This run uses the ASAP7 PDK with modified .lib files. The gates' delay, capacitance and power values were changed, so the results differ from those of the original ASAP7. The other PDK files (.lef, .gds, wire RC) are unchanged.

$ cat src/rtl/rom_stream_reader.sv
// Purpose : burst reader for a dual-port ROM; streams word pairs {q_b,q_a} from base_addr upward.
// Latency : first out_valid 2 clk after the accepted start edge, then one pair per clk while out_ready=1.
// Backpres: a 2-entry output FIFO absorbs stalls; reads are throttled so the FIFO never overflows.
//
// Ports:
//   clk, rst               single clock, asynchronous active-high reset
//   start, base_addr,      one-cycle burst request (ignored while busy); num_pairs=0 gives
//   num_pairs              only a done pulse on the next cycle
//   addr_a, addr_b         registered ROM addresses (ptr, ptr+1, modulo 2**addr_width)
//   q_a, q_b               ROM data, valid one clk after the addresses
//   out_data, out_valid,   FIFO head {q_b,q_a} with valid/ready handshake
//   out_ready
//   busy, done             burst in progress; one-cycle pulse at burst end
// Optional: define ROM_STREAM_CHECKSUM_EN to add output checksum (XOR of all popped pairs).
module rom_stream_reader #(
  parameter int data_width = 8,
  parameter int addr_width = 8
) (
  input  logic                    clk,
  input  logic                    rst,
  input  logic                    start,
  input  logic [addr_width-1:0]   base_addr,
  input  logic [addr_width-1:0]   num_pairs,
  output logic [addr_width-1:0]   addr_a,
  output logic [addr_width-1:0]   addr_b,
  input  logic [data_width-1:0]   q_a,
  input  logic [data_width-1:0]   q_b,
  output logic [2*data_width-1:0] out_data,
  output logic                    out_valid,
  input  logic                    out_ready,
  output logic                    busy,
`ifdef ROM_STREAM_CHECKSUM_EN
  output logic [2*data_width-1:0] checksum,
`endif
  output logic                    done
);

  typedef enum logic [1:0] {IDLE, FETCH, DRAIN} state_t;

  state_t                  state, state_nxt;
  logic [addr_width-1:0]   ptr;
  logic [addr_width-1:0]   rem;        // reads still to be issued
  logic                    inflight;   // a read was issued on the last edge; data lands on the next
  logic                    zero_done;  // done pulse for a zero-length request

  logic [2*data_width-1:0] fifo_mem [2];
  logic                    wr_idx, rd_idx;
  logic [1:0]              count;

  logic                    push, pop, issue, final_pop, start_ok, start_zero;
  logic [2:0]              occ;

  assign out_valid = (count != 2'd0);
  assign out_data  = fifo_mem[rd_idx];
  assign pop       = out_valid & out_ready;
  assign push      = inflight;

  // Occupancy after this cycle's pop plus the read already in flight. Counting the
  // departing pair keeps one pair per clock with out_ready high, and still leaves room
  // for the data of a read issued now.
  assign occ        = {1'b0, count} + {2'b00, inflight} - {2'b00, pop};
  assign issue      = (state == FETCH) && (occ < 3'd2);
  assign final_pop  = (state == DRAIN) && pop && (count == 2'd1) && !inflight;
  assign start_ok   = (state == IDLE) && start && (num_pairs != '0);
  assign start_zero = (state == IDLE) && start && (num_pairs == '0);

  always_ff @(posedge clk or posedge rst) begin
    if (rst) state <= IDLE;
    else     state <= state_nxt;
  end

  always_comb begin
    state_nxt = state;
    busy      = (state != IDLE);
    done      = zero_done | final_pop;
    case (state)
      IDLE:    if (start_ok) state_nxt = FETCH;
      FETCH:   if (issue && (rem == addr_width'(1))) state_nxt = DRAIN;
      DRAIN:   if (final_pop) state_nxt = IDLE;
      default: state_nxt = IDLE;
    endcase
  end

  // Read issue: address registers, pointer and remaining count.
  always_ff @(posedge clk or posedge rst) begin
    if (rst) begin
      ptr       <= '0;
      rem       <= '0;
      addr_a    <= '0;
      addr_b    <= '0;
      inflight  <= 1'b0;
      zero_done <= 1'b0;
    end else begin
      inflight  <= issue;
      zero_done <= start_zero;
      if (start_ok) begin
        ptr <= base_addr;
        rem <= num_pairs;
      end else if (issue) begin
        addr_a <= ptr;
        addr_b <= ptr + addr_width'(1);
        ptr    <= ptr + addr_width'(2);
        rem    <= rem - addr_width'(1);
      end
    end
  end

  // Two-entry output FIFO; simultaneous push and pop leave the count unchanged.
  always_ff @(posedge clk or posedge rst) begin
    if (rst) begin
      fifo_mem[0] <= '0;
      fifo_mem[1] <= '0;
      wr_idx      <= 1'b0;
      rd_idx      <= 1'b0;
      count       <= 2'd0;
    end else begin
      if (push) begin
        fifo_mem[wr_idx] <= {q_b, q_a};
        wr_idx           <= ~wr_idx;
      end
      if (pop) rd_idx <= ~rd_idx;
      case ({push, pop})
        2'b10:   count <= count + 2'd1;
        2'b01:   count <= count - 2'd1;
        default: count <= count;
      endcase
    end
  end

`ifdef ROM_STREAM_CHECKSUM_EN
  // Cleared on any accepted start; otherwise only popped pairs change it, so it holds
  // from the done pulse until the next start.
  always_ff @(posedge clk or posedge rst) begin
    if (rst)                        checksum <= '0;
    else if (start_ok | start_zero) checksum <= '0;
    else if (pop)                   checksum <= checksum ^ out_data;
  end
`endif

endmodule

$ cat config.mk
export PLATFORM = asap7
export DESIGN_NAME = rom_stream_reader
export DESIGN_NICKNAME = d
export VERILOG_FILES = /design/src/rtl/rom_stream_reader.sv
export SDC_FILE = /design/constraint.sdc
export NUM_CORES = 1
export LEC_CHECK = 0
export BC_NLDM_LIB_FILES = /design/modified/asap7sc7p5t_AO_RVT_FF_nldm_211120.lib /design/modified/asap7sc7p5t_INVBUF_RVT_FF_nldm_220122.lib /design/modified/asap7sc7p5t_OA_RVT_FF_nldm_211120.lib /design/modified/asap7sc7p5t_SIMPLE_RVT_FF_nldm_211120.lib /design/modified/asap7sc7p5t_SEQ_RVT_FF_nldm_220123.lib
export BUFFER_PORTS_ARGS = -buffer_cell BUFx2_ASAP7_75t_R
export CORE_UTILIZATION = 60
export CORNER = BC
export DETAILED_ROUTE_END_ITERATION = 7
export HOLD_SLACK_MARGIN = 6.0
export PLACE_DENSITY = 0.87
export SYNTH_ARGS = -nofsm -noshare
export SYNTH_HDL_FRONTEND = slang
export SYNTH_SLANG_ARGS = --single-unit
$ cat constraint.sdc
# times in ps, capacitances in fF
create_clock -name clk -period 470 [get_ports clk]
set_input_delay 94 -clock clk [delete_from_list [all_inputs] [get_ports clk]]
set_output_delay 94 -clock clk [all_outputs]
set_load 2 [all_outputs]
$ cat asap7_excerpts/config.mk
# Some lines of asap7/config.mk
# A value set with ?= is a default, which the design's own settings replace.
export DONT_USE_CELLS          = *x1p*_ASAP7* *xp*_ASAP7*
export DONT_USE_CELLS          += SDF* ICG*
export IO_PLACER_H             ?= M4
export IO_PLACER_V             ?= M5
export PLACE_DENSITY ?= 0.60
export MIN_ROUTING_LAYER       ?= M2
export MIN_CLK_ROUTING_LAYER   ?= M4
export MAX_ROUTING_LAYER       ?= M7
$ cat asap7_excerpts/tech.lef
# Some lines of asap7/lef/asap7_tech_1x_201209.lef
LAYER M2
  TYPE ROUTING ;
  DIRECTION HORIZONTAL ;
  WIDTH 0.018 ;
  PITCH 0.045 0.036 ;
END M2
LAYER M3
  TYPE ROUTING ;
  DIRECTION VERTICAL ;
  PITCH 0.036 ;
  WIDTH 0.018 ;
END M3
LAYER M4
  TYPE ROUTING ;
  DIRECTION HORIZONTAL ;
  PITCH 0.048 ;
  WIDTH 0.024 ;
END M4
LAYER M5
  TYPE ROUTING ;
  DIRECTION VERTICAL ;
  PITCH 0.048 ;
  WIDTH 0.024 ;
END M5
LAYER M6
  TYPE ROUTING ;
  DIRECTION HORIZONTAL ;
  PITCH 0.064 ;
  WIDTH 0.032 ;
END M6
LAYER M7
  TYPE ROUTING ;
  DIRECTION VERTICAL ;
  PITCH 0.064 ;
  WIDTH 0.032 ;
  TYPE ROUTING ;
  DIRECTION VERTICAL ;
END M7
# Some lines of asap7/lef/asap7sc7p5t_28_R_1x_220121a.lef
SITE asap7sc7p5t
  CLASS CORE ;
  SIZE 0.054 BY 0.270 ;
END asap7sc7p5t
$ cat asap7_excerpts/setRC.tcl
# Some lines of asap7/setRC.tcl
# Resistance in kohm and capacitance in fF, per um of wire. Final timing uses extracted values instead.
set_layer_rc -layer M2 -resistance 4.62311E-02 -capacitance 1.84542E-01
set_layer_rc -layer M3 -resistance 3.63251E-02 -capacitance 1.53955E-01
set_layer_rc -layer M4 -resistance 2.03083E-02 -capacitance 1.89434E-01
set_layer_rc -layer M5 -resistance 1.93005E-02 -capacitance 1.71593E-01
set_layer_rc -layer M6 -resistance 1.18619E-02 -capacitance 1.76146E-01
set_layer_rc -layer M7 -resistance 1.25311E-02 -capacitance 1.47030E-01
set_wire_rc -signal -resistance 3.23151E-02 -capacitance 1.73323E-01
set_wire_rc -clock -resistance 5.13971E-02 -capacitance 1.44549E-01
$ cat asap7_excerpts/modified/cells.lib
/* modified .lib (not the original values) */
/* An excerpt, not the whole library; the values are the modified ones that the flow read. It holds,
   for a selection of cell families, the type with the most total area after synthesis (run 1). Some
   cells of the worst setup path after layout (run 1) are included. Some of that path's arcs have
   their delay table, with only the index points near the path's slews and loads. Of an arc's
   conditions, only those that set its delay on the path are kept. The other tables are samples, cut
   to their first index points. Units and nominal conditions, the same in each file, are given once.
   Everything else is left out. */
/* /design/modified/asap7sc7p5t_AO_RVT_FF_nldm_211120.lib (modified) */
library (asap7sc7p5t_AO_RVT_FF_nldm_211120) {
  delay_model : table_lookup;
  capacitive_load_unit (1,ff);
  leakage_power_unit : "1pW";
  time_unit : "1ps";
  voltage_unit : "1V";
  input_threshold_pct_fall : 50;
  input_threshold_pct_rise : 50;
  nom_voltage : 0.77;
  output_threshold_pct_fall : 50;
  output_threshold_pct_rise : 50;
  slew_lower_threshold_pct_fall : 10;
  slew_lower_threshold_pct_rise : 10;
  slew_upper_threshold_pct_fall : 90;
  slew_upper_threshold_pct_rise : 90;
  lu_table_template (delay_template_7x7_x1) {
    variable_1 : input_net_transition;
    variable_2 : total_output_net_capacitance;
  }
  cell (AO21x1_ASAP7_75t_R) {
    area : 0.08748;
    leakage_power () {
      value : 109.08;
    }
    pin (Y) {
      direction : output;
      function : "(A1 * A2) + (B)";
      timing () {
        related_pin : "A1";
        timing_sense : positive_unate;
        timing_type : combinational;
        cell_rise (delay_template_7x7_x1) {
          index_1 ("5, 10, 20");
          index_2 ("0.72, 1.44, 2.88");
          values ( \
            "19.9349, 23.6125, 30.1996", \
            "21.3544, 25.0379, 31.6162", \
            "23.7045, 27.4554, 34.1038" \
          );
        }
      }
    }
    pin (A1) {
      direction : input;
      capacitance : 0.688209;
    }
    pin (A2) {
      direction : input;
      capacitance : 0.703932;
    }
    pin (B) {
      direction : input;
      capacitance : 0.704254;
    }
  }
}
/* /design/modified/asap7sc7p5t_INVBUF_RVT_FF_nldm_220122.lib (modified) */
library (asap7sc7p5t_INVBUF_RVT_FF_nldm_211120) {
  lu_table_template (delay_template_7x7_x1) {
    variable_1 : input_net_transition;
    variable_2 : total_output_net_capacitance;
  }
  cell (BUFx2_ASAP7_75t_R) {
    area : 0.0729;
    leakage_power () {
      value : 146.994;
    }
    pin (Y) {
      direction : output;
      function : "A";
      timing () {
        related_pin : "A";
        timing_sense : positive_unate;
        timing_type : combinational;
        cell_rise (delay_template_7x7_x1) {
          index_1 ("10, 20");
          index_2 ("1.44, 2.88");
          values ( \
            "23.8625, 27.692", \
            "28.3988, 32.2043" \
          );
        }
      }
    }
    pin (A) {
      direction : input;
      capacitance : 0.669369;
    }
  }
  cell (INVx1_ASAP7_75t_R) {
    area : 0.04374;
    leakage_power () {
      value : 81.2143;
    }
    pin (Y) {
      direction : output;
      function : "!A";
      timing () {
        related_pin : "A";
        timing_sense : negative_unate;
        timing_type : combinational;
        cell_rise (delay_template_7x7_x1) {
          index_1 ("5, 10");
          index_2 ("0.72, 1.44");
          values ( \
            "4.83918, 6.67921", \
            "6.21629, 8.24607" \
          );
        }
      }
    }
    pin (A) {
      direction : input;
      capacitance : 0.656367;
    }
  }
}
/* /design/modified/asap7sc7p5t_OA_RVT_FF_nldm_211120.lib (modified) */
library (asap7sc7p5t_OA_RVT_FF_nldm_211120) {
  lu_table_template (delay_template_7x7_x1) {
    variable_1 : input_net_transition;
    variable_2 : total_output_net_capacitance;
  }
  power_lut_template (power_template_7x7_x1) {
    variable_1 : input_transition_time;
    variable_2 : total_output_net_capacitance;
  }
  cell (OA21x2_ASAP7_75t_R) {
    area : 0.10206;
    leakage_power () {
      value : 272.304;
    }
    pin (Y) {
      direction : output;
      function : "(A1 * B) + (A2 * B)";
      timing () {
        related_pin : "B";
        timing_sense : positive_unate;
        timing_type : combinational;
        when : "(A1 * !A2)";
        cell_rise (delay_template_7x7_x1) {
          index_1 ("20, 40");
          index_2 ("1.44, 2.88");
          values ( \
            "21.0141, 23.8398", \
            "24.1014, 27.0009" \
          );
        }
      }
      internal_power () {
        related_pin : "B";
        when : "(!A1 * A2)";
        rise_power (power_template_7x7_x1) {
          index_1 ("5, 10");
          index_2 ("1.44, 2.88");
          values ( \
            "0.395769, 0.414084", \
            "0.385015, 0.402115" \
          );
        }
      }
    }
    pin (A1) {
      direction : input;
      capacitance : 0.729661;
    }
    pin (A2) {
      direction : input;
      capacitance : 0.765218;
    }
    pin (B) {
      direction : input;
      capacitance : 0.750859;
    }
  }
}
/* /design/modified/asap7sc7p5t_SIMPLE_RVT_FF_nldm_211120.lib (modified) */
library (asap7sc7p5t_SIMPLE_RVT_FF_nldm_250407) {
  lu_table_template (delay_template_7x7) {
    variable_1 : input_net_transition;
    variable_2 : total_output_net_capacitance;
  }
  power_lut_template (power_template_7x7) {
    variable_1 : input_transition_time;
    variable_2 : total_output_net_capacitance;
  }
  cell (AND2x2_ASAP7_75t_R) {
    area : 0.08748;
    cell_leakage_power : 165.415;
    leakage_power () {
      value : 165.415;
    }
    pin (Y) {
      direction : output;
      function : "(A * B)";
      timing () {
        related_pin : "A";
        timing_sense : positive_unate;
        timing_type : combinational;
        cell_rise (delay_template_7x7) {
          index_1 ("5, 10, 20");
          index_2 ("1.44, 2.88, 5.76");
          values ( \
            "24.6285, 28.8456, 36.1202", \
            "26.2723, 30.4854, 37.7504", \
            "29.2061, 33.4416, 40.7281" \
          );
        }
      }
    }
    pin (A) {
      direction : input;
      capacitance : 0.52594;
    }
    pin (B) {
      direction : input;
      capacitance : 0.53662;
    }
  }
  cell (NAND2x1_ASAP7_75t_R) {
    area : 0.08748;
    cell_leakage_power : 107.344;
    leakage_power () {
      value : 107.344;
    }
    pin (Y) {
      direction : output;
      function : "(!A) + (!B)";
      timing () {
        related_pin : "B";
        timing_sense : negative_unate;
        timing_type : combinational;
        cell_rise (delay_template_7x7) {
          index_1 ("160, 320");
          index_2 ("0.72, 1.44");
          values ( \
            "26.1112, 32.374", \
            "38.5332, 46.8221" \
          );
        }
      }
      internal_power () {
        related_pin : "B";
        rise_power (power_template_7x7) {
          index_1 ("5, 10");
          index_2 ("0.72, 1.44");
          values ( \
            "0.261582, 0.285994", \
            "0.238578, 0.259758" \
          );
        }
      }
    }
    pin (A) {
      direction : input;
      capacitance : 1.39188;
    }
    pin (B) {
      direction : input;
      capacitance : 1.39391;
    }
  }
  cell (NOR2x1_ASAP7_75t_R) {
    area : 0.08748;
    cell_leakage_power : 60.5522;
    leakage_power () {
      value : 60.5522;
    }
    pin (Y) {
      direction : output;
      function : "(!A * !B)";
      timing () {
        related_pin : "A";
        timing_sense : negative_unate;
        timing_type : combinational;
        cell_rise (delay_template_7x7) {
          index_1 ("5, 10");
          index_2 ("0.72, 1.44");
          values ( \
            "11.2577, 14.392", \
            "13.2798, 16.5141" \
          );
        }
      }
    }
    pin (A) {
      direction : input;
      capacitance : 1.28554;
    }
    pin (B) {
      direction : input;
      capacitance : 1.30294;
    }
  }
  cell (OR3x1_ASAP7_75t_R) {
    area : 0.08748;
    cell_leakage_power : 169.64;
    leakage_power () {
      value : 169.64;
    }
    pin (Y) {
      direction : output;
      function : "(A) + (B) + (C)";
      timing () {
        related_pin : "A";
        timing_sense : positive_unate;
        timing_type : combinational;
        cell_rise (delay_template_7x7) {
          index_1 ("5, 10");
          index_2 ("0.72, 1.44");
          values ( \
            "10.1852, 12.3074", \
            "11.62, 13.7449" \
          );
        }
      }
    }
    pin (A) {
      direction : input;
      capacitance : 0.549104;
    }
    pin (B) {
      direction : input;
      capacitance : 0.515077;
    }
    pin (C) {
      direction : input;
      capacitance : 0.542865;
    }
  }
  cell (TIEHIx1_ASAP7_75t_R) {
    area : 0.04374;
    cell_leakage_power : 1.49618;
    leakage_power () {
      value : 1.49618;
    }
    pin (H) {
      direction : output;
      function : "1";
    }
  }
  cell (XNOR2x2_ASAP7_75t_R) {
    area : 0.16038;
    cell_leakage_power : 277.857;
    leakage_power () {
      value : 277.857;
    }
    pin (Y) {
      direction : output;
      function : "(A * B) + (!A * !B)";
      timing () {
        related_pin : "A";
        timing_sense : non_unate;
        timing_type : combinational;
        cell_rise (delay_template_7x7) {
          index_1 ("5, 10");
          index_2 ("1.44, 2.88");
          values ( \
            "20.5279, 22.7727", \
            "21.6718, 23.9219" \
          );
        }
      }
    }
    pin (A) {
      direction : input;
      capacitance : 1.09306;
    }
    pin (B) {
      direction : input;
      capacitance : 1.02448;
    }
  }
}
/* /design/modified/asap7sc7p5t_SEQ_RVT_FF_nldm_220123.lib (modified) */
library (asap7sc7p5t_SEQ_RVT_FF_nldm_220123) {
  lu_table_template (delay_template_7x7) {
    variable_1 : input_net_transition;
    variable_2 : total_output_net_capacitance;
  }
  power_lut_template (passive_power_template_7x1) {
    variable_1 : input_transition_time;
  }
  cell (DFFASRHQNx1_ASAP7_75t_R) {
    area : 0.37908;
    leakage_power () {
      value : 316.514;
    }
    pin (QN) {
      direction : output;
      function : "IQN";
      timing () {
        related_pin : "CLK";
        timing_sense : non_unate;
        timing_type : rising_edge;
        cell_fall (delay_template_7x7) {
          index_1 ("40, 80, 160");
          index_2 ("23.04, 46.08");
          values ( \
            "111.4, 166.599", \
            "117.106, 172.275", \
            "124.477, 179.725" \
          );
        }
      }
    }
    pin (CLK) {
      direction : input;
      capacitance : 0.639003;
      internal_power () {
        when : "(!D * !RESETN * !SETN * !QN)";
        rise_power (passive_power_template_7x1) {
          index_1 ("5, 10, 20");
          values ( \
            "0.498405, 0.491193, 0.484208" \
          );
        }
      }
    }
    pin (D) {
      direction : input;
      capacitance : 0.791755;
    }
    pin (RESETN) {
      direction : input;
      capacitance : 1.01969;
    }
    pin (SETN) {
      direction : input;
      capacitance : 1.47886;
    }
    ff (IQN,IQNN) {
      clear : "!SETN";
      clocked_on : "CLK";
      next_state : "!D";
      preset : "!RESETN";
    }
  }
}
(results with the modified .lib)
The excerpt's cells in the synthesized netlist (run 1)
instances and area
  cell                           count  total area (µm²)
  DFFASRHQNx1                    72     27.294
  OA21x2                         65     6.634
  NAND2x1                        57     4.986
  INVx1                          54     2.362
  AO21x1                         17     1.487
  BUFx2                          16     1.166
  OR3x1                          13     1.137
  AND2x2                         9      0.787
  XNOR2x2                        4      0.642
  NOR2x1                         6      0.525
  TIEHIx1                        1      0.044
  types not in the excerpt (21)  61     7.246
  total                          375    54.310

Worst setup path after layout (run 1), arc by arc
With extracted wires. A load is pins plus wire; the timer also models wire resistance, so a delay can differ from the table's value at that load.

launch
  path type = flip-flop to output port
  clock arrival at the launching flip-flop = 89.3 ps

arcs
  cell         arc        edge in and out  wire delay to the input (ps)  input transition (ps)  fanout  load capacitance (fF)  cell delay (ps)  output arrival (ps)
  DFFASRHQNx1  CLK -> QN  rise -> fall     0.0                           59.3                   33      38.68                  147.2            236.5
  NAND2x1      B -> Y     fall -> rise     8.4                           219.7                  1       0.94                   32.9             277.9
  OA21x2       B -> Y     rise -> rise     0.1                           36.1                   1       0.78                   22.2             300.1
  BUFx2        A -> Y     rise -> rise     0.1                           13.6                   1       2.13                   27.2             327.4

at the end point
  arrival time = 327.6 ps
  required time = 376.0 ps
  setup slack = 48.4 ps

(results with the modified .lib)
==> flow_summary.json, run 1 <==
{
  "outcome": "finished clean",
  "fin_crit_sh_pct": 89.70,
  "hold_class": "in -> reg",
  "first_pass_iters": 4,
  "cts_tree": "built",
  "layout_common_cells": "BUFx2, DFFASRHQNx1, TIEHIx1",
  "first_global_vias": 3554,
  "cts_num_sinks": 72,
  "tightest_slew_ps": 265.2,
  "cp_data_required_time_ps": 376,
  "syn_avg_cell_area_sq_um": 0.1448,
  "syn-instance-count": 375,
  "clkTransAtPathRegs_ps": 60,
  "worst_setup_path_end_kind": "output port",
  "critPathMaxFanout": 33,
  "io_buffer_count": 70,
  "yosys.area_share.adder_pct": 0,
  "synth-simple-area-share_pct": 16.59,
  "clock_path_buffers": 2,
  "drt_wl_total_microns": 985,
  "crit_type": "reg -> out",
  "finalMaxSlewViolations": 0,
  "multi_input_area_sq_um": 22.60,
  "die_x_microns": 11.51,
  "dieArea_sq_um": 132.6,
  "dpl.hpwl_microns": 700.9,
  "relSlewSlack_pct": 17.11,
  "cts_hold_buf": 0,
  "ios": 71,
  "clk_latency_ps": 90,
  "grt_max_degree": 73,
  "ys_seq_elements": 72,
  "ant_nets": 0,
  "powerDensity_nw_per_um2": 30540,
  "drive_above_1_share_pct": 36.13,
  "rsz0062_at_grt": "false",
  "vdd_drop_max_mv": 8.316,
  "cts-resized-gates": 0,
  "setup-violations-final": 0,
  "place_congestion": 0.5223,
  "synth_compound_area_share_pct": 23.54,
  "clock.fmax_mhz": 2372,
  "yosysSeqAreaShare_pct": 50.26,
  "synthXorXnorAreaFrac_pct": 1.477,
  "cts_buffers": 9,
  "seq_area_sq_um": 27.29,
  "drc_errors": 0,
  "grt_pass1_wl_microns": 1623,
  "grt-ovfl-total": 0,
  "num_rows": 34,
  "fin_crit_ps": 421.6,
  "synth_comb_area_leader": "compound AO/OA/AOI/OAI gates",
  "grt_usage_pct": 9.196,
  "fp.coreArea_sq_um": 86.75,
  "layout_commonest_cell": "BUFx2",
  "maxCapViolCount": 0,
  "p_leak_nw": 54.05,
  "syn_area_sq_um": 54.31,
  "finalHoldViolations": 0,
  "cts_root_buf": "BUFx2",
  "route.vias.total": 3790,
  "wl_per_cell_microns": 1.698,
  "fin_tns_setup_ps": 0,
  "drt-initial-drc-count": 158,
  "n_fill_cell": 457,
  "holdPathStages": 2,
  "cts_setup_buffers": 0,
  "skew_ps": 9.601,
  "nets": 543,
  "antenna_cells": 0,
  "viasPerCell": 6.534,
  "hold_ws_ps": 21.76,
  "htreeDepth": 3,
  "start_util_pct": 62.60,
  "crit_arrival_ps": 328,
  "syn_to_final_growth_pct": 18.50,
  "die_h_microns": 11.51,
  "ys_types": 32,
  "cp-start-kind": "flop",
  "yosysWarnings": 1,
  "reg2reg_depth": 6
}
[worst max-delay path: stages, from the launching register on]
cell and delay (ps):
DFFASRHQNx1 147, NAND2x1 33, OA21x2 22, BUFx2 27
[per-stage QoR]
step,util [%],power (mW),cells,setup slack [ps],cell area [sq um]
after floorplan,-,1.700,446,173.3,57.42
after global placement,72.18,1.792,564,106.6,62.62
after detailed placement,72.18,1.808,564,101.3,62.62
after CTS,74.18,1.966,580,43.73,64.36
after global routing,74.18,2.017,580,32.29,64.36
final,74.18,1.966,580,48.42,64.36
[flip-flops by register name (all words and copies together), names as in the netlist]
register / count
addr_a: 8
addr_b: 8
count: 2
fifo_mem: 32
inflight: 1
ptr: 8
rd_idx: 1
rem: 8
state: 2
wr_idx: 1
zero_done: 1
[power by group]
group	switching, mW	internal, mW
sequential	0.129	0.603
clock	0.106	0.0550
combinational	0.415	0.658
total	0.650	1.32
[path summary, 6_finish.rpt]
path                       slack, ps                        to            startpoint
setup / recovery                  48               out_data[6]    rd_idx$_DFFE_PP0P_
hold / removal                    22  fifo_mem[30]$_DFFE_PP0P_                q_b[6]
setup reg to reg                 144        rem[6]$_DFFE_PP0P_  count[0]$_DFFE_PP0P_
hold reg to reg                   43        rem[4]$_DFFE_PP0P_    rem[4]$_DFFE_PP0P_
max in group asynchronous        343        rem[6]$_DFFE_PP0P_                   rst
min in group asynchronous         65     addr_a[4]$_DFFE_PP0P_                   rst
[cells by family after synthesis]
kind of cell,count (synthesis)
DFF,72
buffers and inverters,75
and+or+nand+nor,101
xor gates and xnor gates,5
other,1
AOI/OAI and AO/OA,121
[Yosys cell counts (all sizes together)]
library cell | count | share of area (%)
AND2 | 9 | 1.4
AND3 | 6 | 0.97
AND4 | 3 | 0.56
AND5 | 1 | 0.21
AO21 | 27 | 4.6
AO221 | 1 | 0.27
AO222 | 2 | 0.64
AO32 | 9 | 1.9
AOI21 | 1 | 0.21
AOI22 | 1 | 0.27
BUF | 20 | 3.5
DFFASRHQN | 72 | 50
INV | 55 | 4.6
NAND2 | 58 | 9.4
NOR2 | 6 | 0.97
OA21 | 65 | 12
OA211 | 2 | 0.43
OA22 | 1 | 0.27
OA222 | 1 | 0.32
OAI21 | 11 | 2.4
OR2 | 2 | 0.32
OR3 | 13 | 2.1
OR4 | 3 | 0.56
TIEHI | 1 | 0.081
XNOR2 | 4 | 1.2
XOR2 | 1 | 0.30
[cell type report]
type                    count  share of cell area, %
tie cells                  72                  4.894
multi-input cells         227                  35.12
flip-flops and latches     72                  42.41
repair buffers             70                  7.929
inverters                  55                  3.874
clock inverters             7                  1.676
clock buffers               9                  1.019
well taps                  68                  3.081
[per-layer routing]
| metal | vias up | track usage (%) | routed length (microns) |
|---|---|---|---|
| M1 | 1432 | - | - |
| M2 | 2021 | 20.37 | 332 |
| M3 | 291 | 18.86 | 496 |
| M4 | 46 | 2.510 | 114 |
| M5 | 0 | 3.431 | 42 |
| M6 | 0 | 0 | 0 |
| M7 | - | 0 | 0 |
Note: power is estimated with default switching activity, not from simulation.
==> run 2: changes to the inputs <==
--- a/config.mk
+++ b/config.mk
@@ -7,11 +7,12 @@
 export LEC_CHECK = 0
 export BC_NLDM_LIB_FILES = /design/modified/asap7sc7p5t_AO_RVT_FF_nldm_211120.lib /design/modified/asap7sc7p5t_INVBUF_RVT_FF_nldm_220122.lib /design/modified/asap7sc7p5t_OA_RVT_FF_nldm_211120.lib /design/modified/asap7sc7p5t_SIMPLE_RVT_FF_nldm_211120.lib /design/modified/asap7sc7p5t_SEQ_RVT_FF_nldm_220123.lib
 export BUFFER_PORTS_ARGS = -buffer_cell BUFx2_ASAP7_75t_R
-export CORE_UTILIZATION = 60
+export CORE_UTILIZATION = 51
 export CORNER = BC
 export DETAILED_ROUTE_END_ITERATION = 7
+export GPL_TIMING_DRIVEN = 0
 export HOLD_SLACK_MARGIN = 6.0
-export PLACE_DENSITY = 0.87
+export PLACE_DENSITY_LB_ADDON = 0.08
 export SYNTH_ARGS = -nofsm -noshare
 export SYNTH_HDL_FRONTEND = slang
 export SYNTH_SLANG_ARGS = --single-unit
==> constraint.sdc (replaced) <==
# times in ps, capacitances in fF
create_clock -name clk -period 365 [get_ports clk]
set_input_delay 73 -clock clk [delete_from_list [all_inputs] [get_ports clk]]
set_output_delay 73 -clock clk [all_outputs]
set_load 2 [all_outputs]
(results with the modified .lib)
==> run 2 against run 1 <==
  * Cell count rose by 9.0%
  * Clock skew fell by 1.8 ps
  * Via count rose by 4.5%
  * Sequential cell count did not move
  * First-iteration DRC count fell by 47%
  * Clock power rose by 11%
  * Critical path type unchanged
==> flow_summary.json, run 2 (synthesis gave the netlist of run 1 again) <==
{
  "vdd_drop_max_mv": 12.66,
  "combPwrFrac_pct": 58.4,
  "clk_latency_ps": 88,
  "max_stage_delay_ps": 79,
  "powerDensity_nw_per_um2": 38120,
  "crit_type": "reg -> out",
  "start_util_pct": 52.99,
  "die_h_microns": 12.32,
  "critPathMaxFanout": 8,
  "cp_slowest_cell": "DFFASRHQNx1",
  "wl_m4_microns": 107,
  "clock.fmax_mhz": 2866,
  "cp_data_required_time_ps": 292,
  "cts_tree": "built",
  "final_core_util_pct": 66.79,
  "grt-ovfl-total": 0,
  "p_leak_nw": 59.60,
  "grt_max_degree": 29,
  "cts_root_buf": "BUFx2",
  "drc_errors": 0,
  "power_switching_share_pct": 32.65,
  "num_rows": 37,
  "cts_num_sinks": 72,
  "clkTransAtPathRegs_ps": 51,
  "worst-r2r-setup-slack_ps": 57,
  "viasPerCell": 6.264,
  "worst_slack_ps": 16.12,
  "p_int_mw": 1.758,
  "fp.coreArea_sq_um": 102.5,
  "dieArea_sq_um": 151.8,
  "total_power_mw": 2.610,
  "fin_crit_sh_pct": 95.58,
  "die_x_microns": 12.32,
  "drt-initial-drc-count": 84,
  "io_buffer_count": 70,
  "nets": 589,
  "crit_arrival_ps": 276,
  "wl_per_cell_microns": 1.717,
  "route.vias.total": 3959,
  "grt_pass1_wl_microns": 1738,
  "setup-violations-final": 0,
  "worst_setup_path_end_kind": "output port",
  "place_ws_ps": 32.49,
  "finalHoldViolations": 0,
  "maxCapViolCount": 0,
  "wl_m3_microns": 565,
  "top_register": "fifo_mem",
  "wl_m2_microns": 377,
  "dpl.hpwl_microns": 808.7,
  "path_cells": "BUFx4f > NAND2x1 > OA21x2 > BUFx2",
  "cts_buffers": 9,
  "clock_path_buffers": 2,
  "p_clk_share_pct": 6.8,
  "largest_reg_flops": 32,
  "syn_to_final_growth_pct": 26.04,
  "first_global_vias": 3731,
  "hold_ws_ps": 15.82,
  "relSlewSlack_pct": 72.08,
  "outcome": "finished clean",
  "grt_usage_pct": 8.979,
  "finalMaxSlewViolations": 0,
  "rsz0062_at_grt": "false",
  "layout_common_cells": "BUFx2, DFFASRHQNx1, TIEHIx1",
  "hold_class": "in -> reg",
  "ant_nets": 0,
  "fin_crit_ps": 348.9,
  "layout_commonest_cell": "BUFx2",
  "htreeDepth": 3,
  "path_delay_family": "flip-flops",
  "place_congestion": 0.5100,
  "drt_wl_total_microns": 1085,
  "cp-start-kind": "flop",
  "first_pass_iters": 3,
  "tightest_slew_ps": 89.33,
  "skew_ps": 7.763,
  "p_switching_mw": 0.8521,
  "drive_above_1_share_pct": 41.04,
  "path_buf_inv": 2,
  "antenna_cells": 0,
  "pwr-share-seq_pct": 34.7,
  "ios": 71,
  "fin_tns_setup_ps": 0
}
## run 2: path summary, 6_finish.rpt
check,start,to,cells past startpoint
setup reg to reg,count[0]$_DFFE_PP0P_,ptr[1]$_DFFE_PP0P_,6
hold reg to reg,rem[4]$_DFFE_PP0P_,rem[4]$_DFFE_PP0P_,1
max in group asynchronous,rst,addr_b[2]$_DFFE_PP0P_,4
min in group asynchronous,rst,addr_a[0]$_DFFE_PP0P_,3
hold / removal,num_pairs[1],rem[1]$_DFFE_PP0P_,2
setup / recovery,rd_idx$_DFFE_PP0P_,out_data[2],4
## run 2: routing by layer
metal  part of all wire, %  vias to the layer above  GRT usage [%]
M1                       -                     1524              -
M2                      35                     2170          18.58
M3                      52                      221          19.32
M4                     9.9                       44          3.385
M5                     3.1                        0          2.570
M6                       0                        0              0
M7                       0                        -              0
## run 2: worst reg2reg max path: stages (launching register included)
cell,delay (ps)
DFFASRHQNx1,67
AO21x2,48
AO21x2,46
NAND2x2,29
BUFx2,57
OA22x2,28
OA21x2,18
## run 2: area by class of cell
cell class	count	area [sq um]
tie	72	3.149
buffer	19	2.012
clock buffer	9	0.6561
fill	594	34.04
inverter	55	2.493
multi-input combinational	227	22.60
timing repair buffer	97	7.655
clock inverter	7	0.4374
sequential	72	27.29
tap	74	2.158
## run 2: power by group through the flow
stage / registers (mW) / logic, mW / clock network [mW]
floorplan: 0.904 / 1.29 / 0
global placement: 0.914 / 1.49 / 0
detailed placement: 0.911 / 1.50 / 0
CTS: 0.899 / 1.51 / 0.180
global route: 0.917 / 1.58 / 0.189
finish: 0.907 / 1.53 / 0.178
## run 2: per-stage QoR
step	std cells	cell area, sq um
2_1_floorplan	446	57.42
3_3_place_gp	590	64.68
3_5_place_dp	592	65.33
4_1_cts	626	67.80
5_1_grt	632	68.45
6_report	632	68.45
## run 2: timing repair
item,CTS,global route
resized for setup,3,7
setup endpoints to repair,15,14
setup buffers,0,3
cloned,0,2
hold buffers,18,2
hold endpoints to repair,48,2
